## config.mk

```make
export PLATFORM = asap7
export DESIGN_NAME = rom_streamer_flat
export DESIGN_NICKNAME = d
export VERILOG_FILES = /design/src/rtl/rom_streamer_if.sv /design/src/rtl/rom_streamer.sv /design/src/flat_wrapper.sv
export SDC_FILE = /design/constraint.sdc
export NUM_CORES = 1
export LEC_CHECK = 0
export BUFFER_PORTS_ARGS = -buffer_cell BUFx2_ASAP7_75t_R
export CORE_MARGIN = 2
export CORE_UTILIZATION = 53
export CORNER = WC
export CTS_BUF_LIST = BUFx16f_ASAP7_75t_R
export DETAILED_ROUTE_END_ITERATION = 12
export PLACE_DENSITY = 0.84
export SLEW_MARGIN = 20
export SYNTH_ARGS = -nofsm -noshare
export SYNTH_HDL_FRONTEND = slang
export SYNTH_SLANG_ARGS = --single-unit
```

## constraint.sdc

```tcl
# times in ps, capacitances in fF
create_clock -name clk -period 500 [get_ports clk]
set_input_delay 0 -clock clk [delete_from_list [all_inputs] [get_ports clk]]
set_output_delay 0 -clock clk [all_outputs]
set_load 2 [all_outputs]
```

## src/rtl/rom_streamer_if.sv

```systemverilog
// Output stream bundle of rom_streamer: a word with last marker under a valid/ready handshake.
interface rom_streamer_if #(
    parameter int unsigned DATA_W = 8
);
    logic              out_valid;
    logic              out_ready;
    logic [DATA_W-1:0] out_data;
    logic              out_last;

    modport master (output out_valid, output out_data, output out_last, input out_ready);
    modport slave  (input out_valid, input out_data, input out_last, output out_ready);
endinterface

```

## src/rtl/rom_streamer.sv

```systemverilog
// Sequencer in front of a combinational ROM: walks a programmed run of addresses and streams the words out.
// Optional ROM_STREAMER_CHECKSUM_EN adds a running checksum of the accepted words.
module rom_streamer #(
    parameter int unsigned ADDR_W = 3,
    parameter int unsigned DATA_W = 8
) (
    input  logic              clk,
    input  logic              rst,
    input  logic              start,
    input  logic [ADDR_W-1:0] base_addr,
    input  logic [ADDR_W:0]   count,
    output logic              busy,
    output logic              done,
    output logic [ADDR_W-1:0] rom_addr,
    input  logic [DATA_W-1:0] rom_data,
    rom_streamer_if.master    strm
`ifdef ROM_STREAMER_CHECKSUM_EN
    ,
    output logic [DATA_W-1:0] checksum
`endif
);
    localparam int unsigned CNT_W = ADDR_W + 1;

    localparam logic [1:0] S_IDLE  = 2'd0;
    localparam logic [1:0] S_RUN   = 2'd1;
    localparam logic [1:0] S_DRAIN = 2'd2;

    logic [1:0]        state, state_d;
    logic [CNT_W-1:0]  remaining, remaining_d;
    logic [ADDR_W-1:0] rom_addr_d;
    logic [DATA_W-1:0] data_d;
    logic              valid_d, last_d, busy_d, done_d;
    logic              loadable;

    // The output register may take a new word when empty or being drained this cycle.
    assign loadable = !strm.out_valid || strm.out_ready;

    // Next-state and next-output logic
    always_comb begin
        state_d     = state;
        remaining_d = remaining;
        rom_addr_d  = rom_addr;
        data_d      = strm.out_data;
        valid_d     = strm.out_valid;
        last_d      = strm.out_last;
        busy_d      = busy;
        done_d      = 1'b0;
        case (state)
            S_IDLE: begin
                if (start) begin
                    if (count != '0) begin
                        rom_addr_d  = base_addr;
                        remaining_d = count;
                        busy_d      = 1'b1;
                        state_d     = S_RUN;
                    end else begin
                        done_d = 1'b1;
                    end
                end
            end
            S_RUN: begin
                if (loadable) begin
                    data_d      = rom_data;
                    valid_d     = 1'b1;
                    last_d      = (remaining == CNT_W'(1));
                    rom_addr_d  = rom_addr + ADDR_W'(1);
                    remaining_d = remaining - CNT_W'(1);
                    if (remaining == CNT_W'(1)) begin
                        state_d = S_DRAIN;
                    end
                end
            end
            S_DRAIN: begin
                if (strm.out_ready) begin
                    valid_d = 1'b0;
                    last_d  = 1'b0;
                    busy_d  = 1'b0;
                    done_d  = 1'b1;
                    state_d = S_IDLE;
                end
            end
            default: begin
                state_d = S_IDLE;
            end
        endcase
    end

    // State and output registers
    always_ff @(posedge clk) begin
        if (rst) begin
            state          <= S_IDLE;
            remaining      <= '0;
            rom_addr       <= '0;
            strm.out_data  <= '0;
            strm.out_valid <= 1'b0;
            strm.out_last  <= 1'b0;
            busy           <= 1'b0;
            done           <= 1'b0;
        end else begin
            state          <= state_d;
            remaining      <= remaining_d;
            rom_addr       <= rom_addr_d;
            strm.out_data  <= data_d;
            strm.out_valid <= valid_d;
            strm.out_last  <= last_d;
            busy           <= busy_d;
            done           <= done_d;
        end
    end

`ifdef ROM_STREAMER_CHECKSUM_EN
    logic [DATA_W-1:0] checksum_d;

    // Cleared when a run is started, accumulates every accepted word.
    always_comb begin
        checksum_d = checksum;
        if (state == S_IDLE && start) begin
            checksum_d = '0;
        end else if (strm.out_valid && strm.out_ready) begin
            checksum_d = checksum + strm.out_data;
        end
    end

    always_ff @(posedge clk) begin
        if (rst) begin
            checksum <= '0;
        end else begin
            checksum <= checksum_d;
        end
    end
`endif
endmodule

```

## src/flat_wrapper.sv

```systemverilog
// flat-port wrapper written by rule: the top's interface ports become plain ports
module rom_streamer_flat 
#(
    parameter int unsigned ADDR_W = 3,
    parameter int unsigned DATA_W = 8
)
  (clk, rst, start, base_addr, count, busy, done, rom_addr, rom_data, strm_out_valid, strm_out_data, strm_out_last, strm_out_ready);
  rom_streamer_if #(.DATA_W(DATA_W)) strm_i ();
  input  logic clk;
  input  logic rst;
  input  logic start;
  input  logic [ADDR_W-1:0] base_addr;
  input  logic [ADDR_W:0] count;
  output logic busy;
  output logic done;
  output logic [ADDR_W-1:0] rom_addr;
  input  logic [DATA_W-1:0] rom_data;
  output wire logic [$bits(strm_i.out_valid)-1:0] strm_out_valid;
  output wire logic [$bits(strm_i.out_data)-1:0] strm_out_data;
  output wire logic [$bits(strm_i.out_last)-1:0] strm_out_last;
  input wire logic [$bits(strm_i.out_ready)-1:0] strm_out_ready;
  assign strm_out_valid = strm_i.out_valid;
  assign strm_out_data = strm_i.out_data;
  assign strm_out_last = strm_i.out_last;
  assign strm_i.out_ready = strm_out_ready;
  rom_streamer #(.ADDR_W(ADDR_W), .DATA_W(DATA_W)) u_core (.clk(clk), .rst(rst), .start(start), .base_addr(base_addr), .count(count), .busy(busy), .done(done), .rom_addr(rom_addr), .rom_data(rom_data), .strm(strm_i));
endmodule
```

## Word-level counts from Yosys, hierarchy flattened

Cells that the tools add are included.

| storage, ports and cells | value |
|---|---|
| logic and storage cells | 56 |
| bits in registers | 21 |
| bits of input ports | 19 |

| operators by class | value |
|---|---|
| reductions and logical operators | 12 |
| multiplexer cells | 26 |
| equal/unequal tests | 8 |
| add/subtract/negate cells | 2 |

Operators by type and width:

| operator | count |
|---|---|
| 4-bit 2-to-1 mux | 3 |
| 2-bit 2-to-1 mux | 5 |
| 3-bit 2-to-1 mux | 3 |
| 1-bit 2-to-1 mux | 8 |
| 1-bit case mux with 2 select lines | 4 |
| 4-bit case mux with 2 select lines | 1 |
| 4-bit AND reduction | 2 |
| 2-bit by 1-bit != test with 1-bit output, second input constant | 3 |
| 2-bit case mux with 3 select lines | 1 |
| 3-bit case mux with 2 select lines | 1 |
| 2-bit nonzero test | 3 |
| 5-bit AND reduction | 1 |
| 4-bit by 1-bit equality test with 1-bit output, second input constant | 1 |
| 2-bit != test, second input constant | 2 |
| 4-bit nonzero test | 1 |
| 4-bit by 1-bit subtractor with 4-bit output, second input constant | 1 |
| 3-bit by 1-bit adder with 3-bit output, second input constant | 1 |
| 3-bit AND reduction | 1 |
| 2-bit by 1-bit equality test with 1-bit output, second input constant | 1 |
| 2-bit equality test, second input constant | 1 |
| 2-bit logical NOT | 1 |
| 2-bit AND reduction | 1 |
| 1-bit logical NOT | 1 |
| 1-bit logical OR | 1 |

## Logic depth before layout (Yosys ltp)

Gate-level depths: netlist (run 1).

| depth | value |
|---|---|
| word-level depth | 4 |
| gate-level depth with buffers | 7 |
| mapped depth without buffers | 4 |

## Worst setup path after synthesis (run 1)

No wires, ideal clock.

| timing path | value |
|---|---|
| path type | register to register |
| start | register u_core.state[1] |
| end | register u_core.remaining[2] |
| library setup time | 27.3 ps |
| cell stages (with the launch flop) | 8 |
| data required time | 472.7 ps |
| path buffers | 3 |
| path slack | 129.5 ps |
| arrival | 343.2 ps |
| path through | DFFHQNx1 BUFx12f INVx5 OR3x2 BUFx6f NAND2x1 OA211x2 BUFx3 |

| between the ends | value |
|---|---|
| word-level cells in the longest chain between the ends | 3 |
| elaborated cells between the ends (all ways) | 8 |
| those cells by class | eq/ne (4); mux (1); reduce/logical (3) |

Ends and longest elaborated chain:

| what | line | text |
|---|---|---|
| start: declaration | rom_streamer.sv:28 | `logic [1:0] state, state_d;` |
| start signal: assignment | rom_streamer.sv:100 | `state <= state_d;` |
| 2-bit by 1-bit equality test with 1-bit output or 2-bit logical NOT (tied branches) | rom_streamer.sv:48 | `case (state)` |
| 2-bit by 1-bit != test with 1-bit output (no line) (tied with other cells) | n/a |  |
| 4-bit AND reduction (no line) | n/a |  |
| end signal: assignment | rom_streamer.sv:101 | `remaining <= remaining_d;` |
| end: declaration | rom_streamer.sv:29 | `logic [CNT_W-1:0] remaining, remaining_d;` |

Several ways; a longest one is shown, not always the timed one.
A chain may end at the register's enable or synchronous reset.

## Final worst setup path (run 1)

| timing path | value |
|---|---|
| start | register u_core.state[0] |
| end | register u_core.state[1] |

| between the ends | value |
|---|---|
| word-level cells in the longest chain between the ends | 3 |
| elaborated cells between the ends (all ways) | 10 |
| those cells by class | eq/ne (7); mux (1); reduce/logical (2) |

Ends and longest elaborated chain:

| what | line |
|---|---|
| 2-bit by 1-bit equality test with 1-bit output (tied with other cells) | rom_streamer.sv:48 |
| 2-bit by 1-bit != test with 1-bit output (no line) or 2-bit != test (tied branches) | n/a |
| 5-bit AND reduction (no line) | n/a |

Several ways; a longest one is shown, not always the timed one.

==> flow_summary.json, run 1 <==
{
  "layout_common_cells": "BUFx2 (35), INVx1 (22), DFFHQNx1 (21)",
  "slowest_delay_ps": 121,
  "stdcell_count": 194,
  "initial_core_util_pct": 57.02,
  "dieArea_um2": 94.30,
  "crit_chain": "INVx1 -> OA211x2 -> NAND2x1 -> AOI21x1 -> BUFx2",
  "cts.sinks": 21,
  "finalWirelength_um": 328,
  "drv_cap": 0,
  "path_max_fanout": 11,
  "grt_start_max_net_pins": 18,
  "avgSynthCellArea_um2": 0.1281,
  "fin_crit_ps": 404.0,
  "post-route-drc-count": 0,
  "routabilityCongestion": 0.4790,
  "whs_ps": -0.01327,
  "wire_per_inst_um": 1.691,
  "grtUsageTotal_pct": 4.271,
  "slew_headroom_pct": 56.59,
  "crit_slowest_cell": "DFFHQNx1",
  "grt_overflow": 0,
  "drt_iter0_markers": 23,
  "clk_pin_slew_ps": 15,
  "io_buffer_count": 33,
  "hold_path_class": "input port to flip-flop",
  "slew_viol_final": 0,
  "ys_seq_area_share_pct": 35.41,
  "syn_nets": 154,
  "final_nets": 174,
  "yosys_warnings": 1,
  "dpl-instance-area_um2": 18.78,
  "die_y_um": 9.711,
  "num_io_pins": 34,
  "setup_violations": 0,
  "clk_path_buf_depth": 2,
  "design.core.area_um2": 30.33,
  "grt_pass1_vias": 1156,
  "drive_gt1_share_pct": 46.75,
  "synthCells": 135,
  "cts-resized-gates": 0,
  "fin_worst_skew_ps": 2.036,
  "synth_ff_type": "DFFHQNx1",
  "hold_buffers": 2,
  "dp.cells": 188,
  "clk_latency_ps": 50,
  "area_growth_pct": 15.34,
  "htreeDepth": 1,
  "p_per_area_nw_per_um2": 6572,
  "rows": 20,
  "netlist_area_um2": 17.29,
  "rsz0062_at_grt": "no",
  "power_uw": 131.1,
  "postCtsSetupRepairBufs": 0,
  "fin_area_um2": 19.95,
  "die_x_um": 9.711,
  "worst_slack_ps": 96.04,
  "clockRootBuffer": "BUFx16f",
  "required_ps": 545,
  "n_antenna_cell": 0,
  "violations": "hold timing",
  "cp.arrival_ps": 449,
  "layout.cells.most_common": "BUFx2",
  "vdd_ir_drop_max_mv": 4.434,
  "async_flop_share_pct": 0,
  "cts_tree": "built",
  "endpoint_kind": "flip-flop",
  "ys_ff_latch": 21,
  "pre_cts_ws_ps": 101.7,
  "synth_cell_type_count": 32,
  "fillers": 174,
  "cts_buffers": 3,
  "fmax_mhz": 2476,
  "outcome": "finished, violations left",
  "first_pass_iters": 2,
  "fin_crit_sh_pct": 80.79,
  "p_leak_nw": 240.1,
  "grt_pass1_wl_um": 540,
  "final.setup.tns_ps": 0,
  "antenna_left": 0,
  "start_kind": "flip-flop",
  "dp_hpwl_um": 257.7,
  "vias": 1218,
  "critPathKind": "flip-flop to flip-flop",
  "viasPerCell": 6.278,
  "tightest_slew_ps": 138.9,
  "hold_viol": 1
}
==> sequential cells by signal (all words and copies together), names as in the netlist <==
| name | cells |
|---|---|
| u_core.busy | 1 |
| u_core.strm.out_last | 1 |
| u_core.state | 2 |
| u_core.done | 1 |
| u_core.remaining | 4 |
| u_core.strm.out_valid | 1 |
| u_core.rom_addr | 3 |
| u_core.strm.out_data | 8 |
==> layer usage <==
| metal | vias to the layer above | GRT usage [%] | wire, µm |
|---|---|---|---|
| M1 | 489 | - | - |
| M2 | 607 | 8.669 | 121 |
| M3 | 91 | 7.957 | 149 |
| M4 | 31 | 1.540 | 29 |
| M5 | 0 | 2.780 | 28 |
| M6 | 0 | 0 | 0 |
| M7 | - | 0 | 0 |
==> final cells by class <==
type,count,area [µm²],share of cell area [%]
clock buffer,3,0.9623,4.825
clock inverter,1,0.05832,0.2924
multi-input combinational,71,8.019,40.20
sequential,21,6.124,30.70
timing repair buffer,35,2.552,12.79
inverter,23,1.064,5.336
tap,40,1.166,5.848
==> power breakdown <==
group / switching [mW] / internal, mW
registers: 0.00418 / 0.0472
clock network: 0.0143 / 0.0328
logic: 0.0154 / 0.0170
total: 0.0338 / 0.0970
==> synth_stat cells (2+ instances only) <==
library cell,number,area (µm²)
AND2x2,2,0.1750
AO221x2,2,0.3208
AO32x1,5,0.5832
NOR2x1,4,0.3499
OR2x2,4,0.3499
BUFx6f,5,0.7290
AND3x1,6,0.5249
BUFx2,9,0.6561
DFFHQNx1,21,6.124
OR3x1,2,0.1750
BUFx3,5,0.4374
OA211x2,12,1.400
AO21x1,4,0.3499
AO22x1,2,0.2624
INVx1,22,0.9623
AOI221x1,3,0.6124
NAND2x1,3,0.2624
OR2x4,5,0.5832
OA21x2,3,0.3062
AOI21x1,4,0.4666
==> logic make-up after synthesis <==
logic type	Yosys count	share of synthesized area (%)
AO/OA/AOI/OAI	38	27.23
buffers and inverters	43	18.21
AND/OR/NAND/NOR	32	18.21
XOR/XNOR	1	0.9275
flip-flops	21	35.41
==> critical path: cells and delay by family (launching register included) <==
family / cells / cell delay [ps]
compound gates: 2 / 123
buf+inv: 2 / 112
flops: 1 / 121
simple gates: 1 / 40
==> worst paths after layout <==
check / from / end / slack [ps] / cells after the start
min reg2reg: u_core.busy$_SDFFE_PP0P_ / u_core.busy$_SDFFE_PP0P_ / 79 / 1
max: u_core.state[0]$_SDFFE_PP0P_ / u_core.state[1]$_SDFFE_PP0P_ / 96 / 5
max reg2reg: u_core.state[0]$_SDFFE_PP0P_ / u_core.state[1]$_SDFFE_PP0P_ / 96 / 5
min: base_addr[1] / u_core.rom_addr[1]$_SDFFE_PP0P_ / -0.01 / 3
==> metrics by stage <==
step / util (%) / hold WS, ps
global route: 65.77 / 2.366
finish: 65.77 / -0.01327
floorplan: - / 18.29
global placement: 61.92 / 44.32
CTS: 65.77 / 0.1417
detailed placement: 61.92 / 44.89
Note: power is estimated with default switching activity, not from simulation.
==> run 2, diff against run 1 <==
clock period = 410 ps   (was 500 ps; I/O delays follow)
==> run 2 against run 1 <==
Compared with the run above:
- highest routed layer unchanged
- utilization grew 0.24 points
- sequential cell count is the same
- setup slack lost 54 ps
- wire length grew 4.3%
- non-clock buffer count grew 1
- register-to-register slack lost 54 ps
- largest cell class unchanged
- sequential power grew 21%
- maximum frequency grew 9.8%
- die area is the same
- largest power group unchanged
- the run now ends clean
==> flow_summary.json, run 2 (synthesis results as in run 1) <==
{
  "fin_area_um2": 20.02,
  "grt_start_max_net_pins": 18,
  "fillers": 150,
  "fin_worst_skew_ps": 2.070,
  "cts_buffers": 3,
  "drv_cap": 0,
  "initial_core_util_pct": 57.02,
  "area_growth_pct": 15.77,
  "whs_path_depth": 3,
  "slowest_delay_ps": 102,
  "p_per_area_nw_per_um2": 8029,
  "power_uw": 160.7,
  "dp_hpwl_um": 277.4,
  "vdd_ir_drop_max_mv": 6.603,
  "largest_reg_flops": 8,
  "clk_latency_ps": 51,
  "clk_path_buf_depth": 2,
  "slew_headroom_pct": 61.64,
  "grtUsageTotal_pct": 4.408,
  "die_x_um": 9.711,
  "fin_crit_ps": 368.1,
  "outcome": "finished clean",
  "first_pass_iters": 4,
  "grt_overflow": 0,
  "layout_common_cells": "BUFx2 (36), INVx1 (22), DFFHQNx1 (21)",
  "htreeDepth": 1,
  "post-route-drc-count": 0,
  "dieArea_um2": 94.30,
  "dpl-instance-area_um2": 18.92,
  "setup_violations": 0,
  "final_nets": 175,
  "final.setup.tns_ps": 0,
  "cp.arrival_ps": 396,
  "n_antenna_cell": 0,
  "dp.cells": 190,
  "worst-path-stages": 4,
  "rows": 20,
  "multiInputGateArea_um2": 8.019,
  "die_y_um": 9.711,
  "fmax_mhz": 2717,
  "antenna_left": 0,
  "critPathTopFamily": "compound AO/OA/AOI/OAI gates",
  "cts-resized-gates": 0,
  "rsz0062_at_grt": "no",
  "crit_chain": "INVx1 -> OA211x2 -> OR3x1 -> AOI21x1",
  "endpoint_kind": "flip-flop",
  "num_io_pins": 34,
  "reg_top3": "u_core.strm.out_data: 8 flops, u_core.remaining: 4 flops, u_core.rom_addr: 3 flops",
  "clockRootBuffer": "BUFx16f",
  "fin_crit_sh_pct": 89.77,
  "wire_per_inst_um": 1.754,
  "clk_pin_slew_ps": 15,
  "viasPerCell": 6.400,
  "cts.sinks": 21,
  "critPathKind": "flip-flop to flip-flop",
  "register_area_um2": 6.124,
  "path_max_fanout": 11,
  "required_ps": 438,
  "drive_gt1_share_pct": 47.10,
  "layout.cells.most_common": "BUFx2",
  "crit_slowest_cell": "OA211x2",
  "reg2regPathDepth": 4,
  "hold_path_class": "input port to flip-flop",
  "regMostFlops": "u_core.strm.out_data",
  "grt_pass1_vias": 1163,
  "p_leak_nw": 240.4,
  "whs_ps": 1.014,
  "tightest_slew_ps": 122.8,
  "vias": 1248,
  "drt_iter0_markers": 33,
  "stdcell_count": 195,
  "hold_viol": 0,
  "routabilityCongestion": 0.4788,
  "cp.buffers_inverters": 1,
  "slew_viol_final": 0,
  "cts_tree": "built",
  "grt_pass1_wl_um": 554,
  "io_buffer_count": 33,
  "start_kind": "flip-flop",
  "design.core.area_um2": 30.33,
  "finalWirelength_um": 342
}
## run 2: power by group
part           total, mW  leakage [nW]  internal (mW)  switching (mW)
Combinational     0.0405           161         0.0209          0.0194
Clock             0.0579          21.9         0.0401          0.0179
Sequential        0.0623          57.7         0.0575         0.00471
## run 2: worst register-to-register path, stage by stage (launching register included)
cell and delay [ps]:
DFFHQNx1 101, INVx1 69, OA211x2 103, OR3x1 55
AOI21x1 19
## run 2: final cells by class
| cell class | instances | share of cell area (%) |
|---|---|---|
| clock buffers | 3 | 4.807 |
| flip-flops and latches | 21 | 30.59 |
| inverters | 23 | 5.317 |
| clock inverters | 1 | 0.2913 |
| well taps | 40 | 5.827 |
| multi-input cells | 71 | 40.06 |
| repair buffers | 36 | 13.11 |
## run 2: metal layers
metal  track usage, %  wire, µm  up-vias
M6                  0         0        0
M4              1.706        30       28
M3              8.490       159       90
M5              2.527        27        0
M7                  0         0        -
M1                  -         -      491
M2              8.821       124      639
## run 2: final timing paths
kind / from / endpoint / slack, ps
worst max-delay path: u_core.state[0]$_SDFFE_PP0P_ / u_core.strm.out_last$_SDFFE_PP0P_ / 42
worst min-delay path: base_addr[2] / u_core.rom_addr[2]$_SDFFE_PP0P_ / 1
worst max register to register: u_core.state[0]$_SDFFE_PP0P_ / u_core.strm.out_last$_SDFFE_PP0P_ / 42
worst min register to register: u_core.busy$_SDFFE_PP0P_ / u_core.busy$_SDFFE_PP0P_ / 79
## run 2: through the flow
step	worst slack (ps)	utilization [%]
5_1_grt	30.74	66.01
4_1_cts	46.41	66.01
6_report	41.94	66.01
2_1_floorplan	39.48	-
3_3_place_gp	49.27	62.40
3_5_place_dp	42.42	62.40
## run 2: timing repair
action	in CTS	in global routing
setup buffers	0	0
hold endpoints to repair	4	0
hold buffers	1	0
==> run 3, diff against run 2 <==
CTS_CLUSTER_SIZE = 16   (was default)
REMOVE_ABC_BUFFERS = 1   (was default)
==> run 3 against run 2 <==
Compared with the run above:
- setup slack got worse by 3.8 ps
- non-clock buffer count grew 2
- maximum frequency decreased by 1.0%
- cell area up 0.73%
- register-to-register slack got worse by 4 ps
- critical path type unchanged
- largest cell class unchanged
==> flow_summary.json, run 3 (synthesis results as in run 1) <==
{
  "clockRootBuffer": "BUFx16f",
  "drv_cap": 0,
  "wl_m4_um": 30,
  "drive_gt1_share_pct": 47.77,
  "p_leak_nw": 242.3,
  "clk_pin_slew_ps": 15,
  "p_per_area_nw_per_um2": 8008,
  "crit_slowest_cell": "DFFHQNx1",
  "endpoint_kind": "flip-flop",
  "fin_crit_ps": 371.9,
  "initial_core_util_pct": 57.02,
  "die_y_um": 9.711,
  "layout_common_cells": "BUFx2 (38), INVx1 (22), DFFHQNx1 (21)",
  "largest_reg_flops": 8,
  "path_max_fanout": 11,
  "slowest_delay_ps": 103,
  "required_ps": 437,
  "vdd_ir_drop_max_mv": 5.500,
  "fin_worst_skew_ps": 2.269,
  "cts.sinks": 21,
  "grt_pass1_wl_um": 599,
  "slew_viol_final": 0,
  "dp_hpwl_um": 287.9,
  "routabilityCongestion": 0.4974,
  "post-route-drc-count": 0,
  "critPathKind": "flip-flop to flip-flop",
  "power_uw": 161.5,
  "rows": 20,
  "cts_buffers": 3,
  "area_growth_pct": 16.61,
  "whs_ps": 0.4866,
  "slew_headroom_pct": 61.67,
  "drt_iter0_markers": 57,
  "fin_crit_sh_pct": 90.70,
  "setup_violations": 0,
  "rsz0062_at_grt": "no",
  "grt_pass1_vias": 1213,
  "finalWirelength_um": 364,
  "clk_path_buf_depth": 2,
  "die_x_um": 9.711,
  "critPathTopFamily": "compound AO/OA/AOI/OAI gates",
  "viasPerCell": 6.254,
  "hold_buffers": 3,
  "grt_start_max_net_pins": 18,
  "regMostFlops": "u_core.strm.out_data",
  "grt_overflow": 0,
  "tightest_slew_ps": 122.7,
  "reg_top3": "u_core.strm.out_data: 8 flops, u_core.remaining: 4 flops, u_core.rom_addr: 3 flops",
  "vias": 1232,
  "io_buffer_count": 33,
  "htreeDepth": 1,
  "final_nets": 177,
  "cts_tree": "built",
  "layout.cells.most_common": "BUFx2",
  "crit_chain": "INVx1 -> OA211x2 -> OR3x1 -> AOI21x1",
  "wl_m3_um": 181,
  "cp.arrival_ps": 399,
  "cts-resized-gates": 0,
  "antenna_left": 0,
  "design.core.area_um2": 30.33,
  "stdcell_count": 197,
  "start_kind": "flip-flop",
  "final.setup.tns_ps": 0,
  "fmax_mhz": 2689,
  "cp.buffers_inverters": 1,
  "dieArea_um2": 94.30,
  "grtUsageTotal_pct": 4.694,
  "wirelength_m2_um": 136,
  "num_io_pins": 34,
  "outcome": "finished clean",
  "first_pass_iters": 4,
  "wire_per_inst_um": 1.848,
  "n_antenna_cell": 0,
  "dp.cells": 190,
  "hold_viol": 0,
  "hold_path_class": "input port to flip-flop",
  "postCtsSetupRepairBufs": 0,
  "clk_latency_ps": 50
}
## run 3: cell types whose count changed in the layout (fill, tap and decap cells not counted)
cell / change
BUFx2: +2
## run 3: cell type report
class / count / area (µm²)
sequential: 21 / 6.124
clock inverter: 1 / 0.05832
multi-input combinational: 71 / 8.019
inverter: 23 / 1.064
clock buffer: 3 / 0.9623
fill: 166 / 10.16
timing repair buffer: 38 / 2.770
tap: 40 / 1.166
## run 3: final timing paths
kind | from | slack [ps] | end | cells past startpoint
max | u_core.state[0]$_SDFFE_PP0P_ | 38 | u_core.strm.out_last$_SDFFE_PP0P_ | 4
min | base_addr[2] | 0.5 | u_core.rom_addr[2]$_SDFFE_PP0P_ | 3
max reg2reg | u_core.state[0]$_SDFFE_PP0P_ | 38 | u_core.strm.out_last$_SDFFE_PP0P_ | 4
min reg2reg | u_core.busy$_SDFFE_PP0P_ | 82 | u_core.busy$_SDFFE_PP0P_ | 1
## run 3: per-stage QoR
stage | util, % | setup slack (ps) | area [µm²]
2_1_floorplan | - | 38.06 | 15.21
3_3_place_gp | 62.40 | 47.74 | 18.92
3_5_place_dp | 62.40 | 41.84 | 18.92
4_1_cts | 66.49 | 39.54 | 20.16
5_1_grt | 66.49 | 25.82 | 20.16
6_report | 66.49 | 38.13 | 20.16
## run 3: per-layer routing
metal / track usage, % / vias up / share of wire [%]
M7: 0 / - / 0
M6: 0 / 0 / 0
M2: 9.715 / 646 / 37
M4: 1.873 / 20 / 8.2
M1: - / 495 / -
M5: 1.727 / 0 / 4.4
M3: 9.430 / 71 / 50
## run 3: worst min-delay path: cells and delay by family
family	cells	cell delay, ps
buffers and inverters	1	25
AO/OA/AOI/OAI	2	41
## run 3: power breakdown
group | total, mW | internal (mW) | switching (mW)
sequential | 0.0624 | 0.0575 | 0.00482
combinational | 0.0408 | 0.0211 | 0.0195
clock | 0.0583 | 0.0401 | 0.0182
total | 0.161 | 0.119 | 0.0425
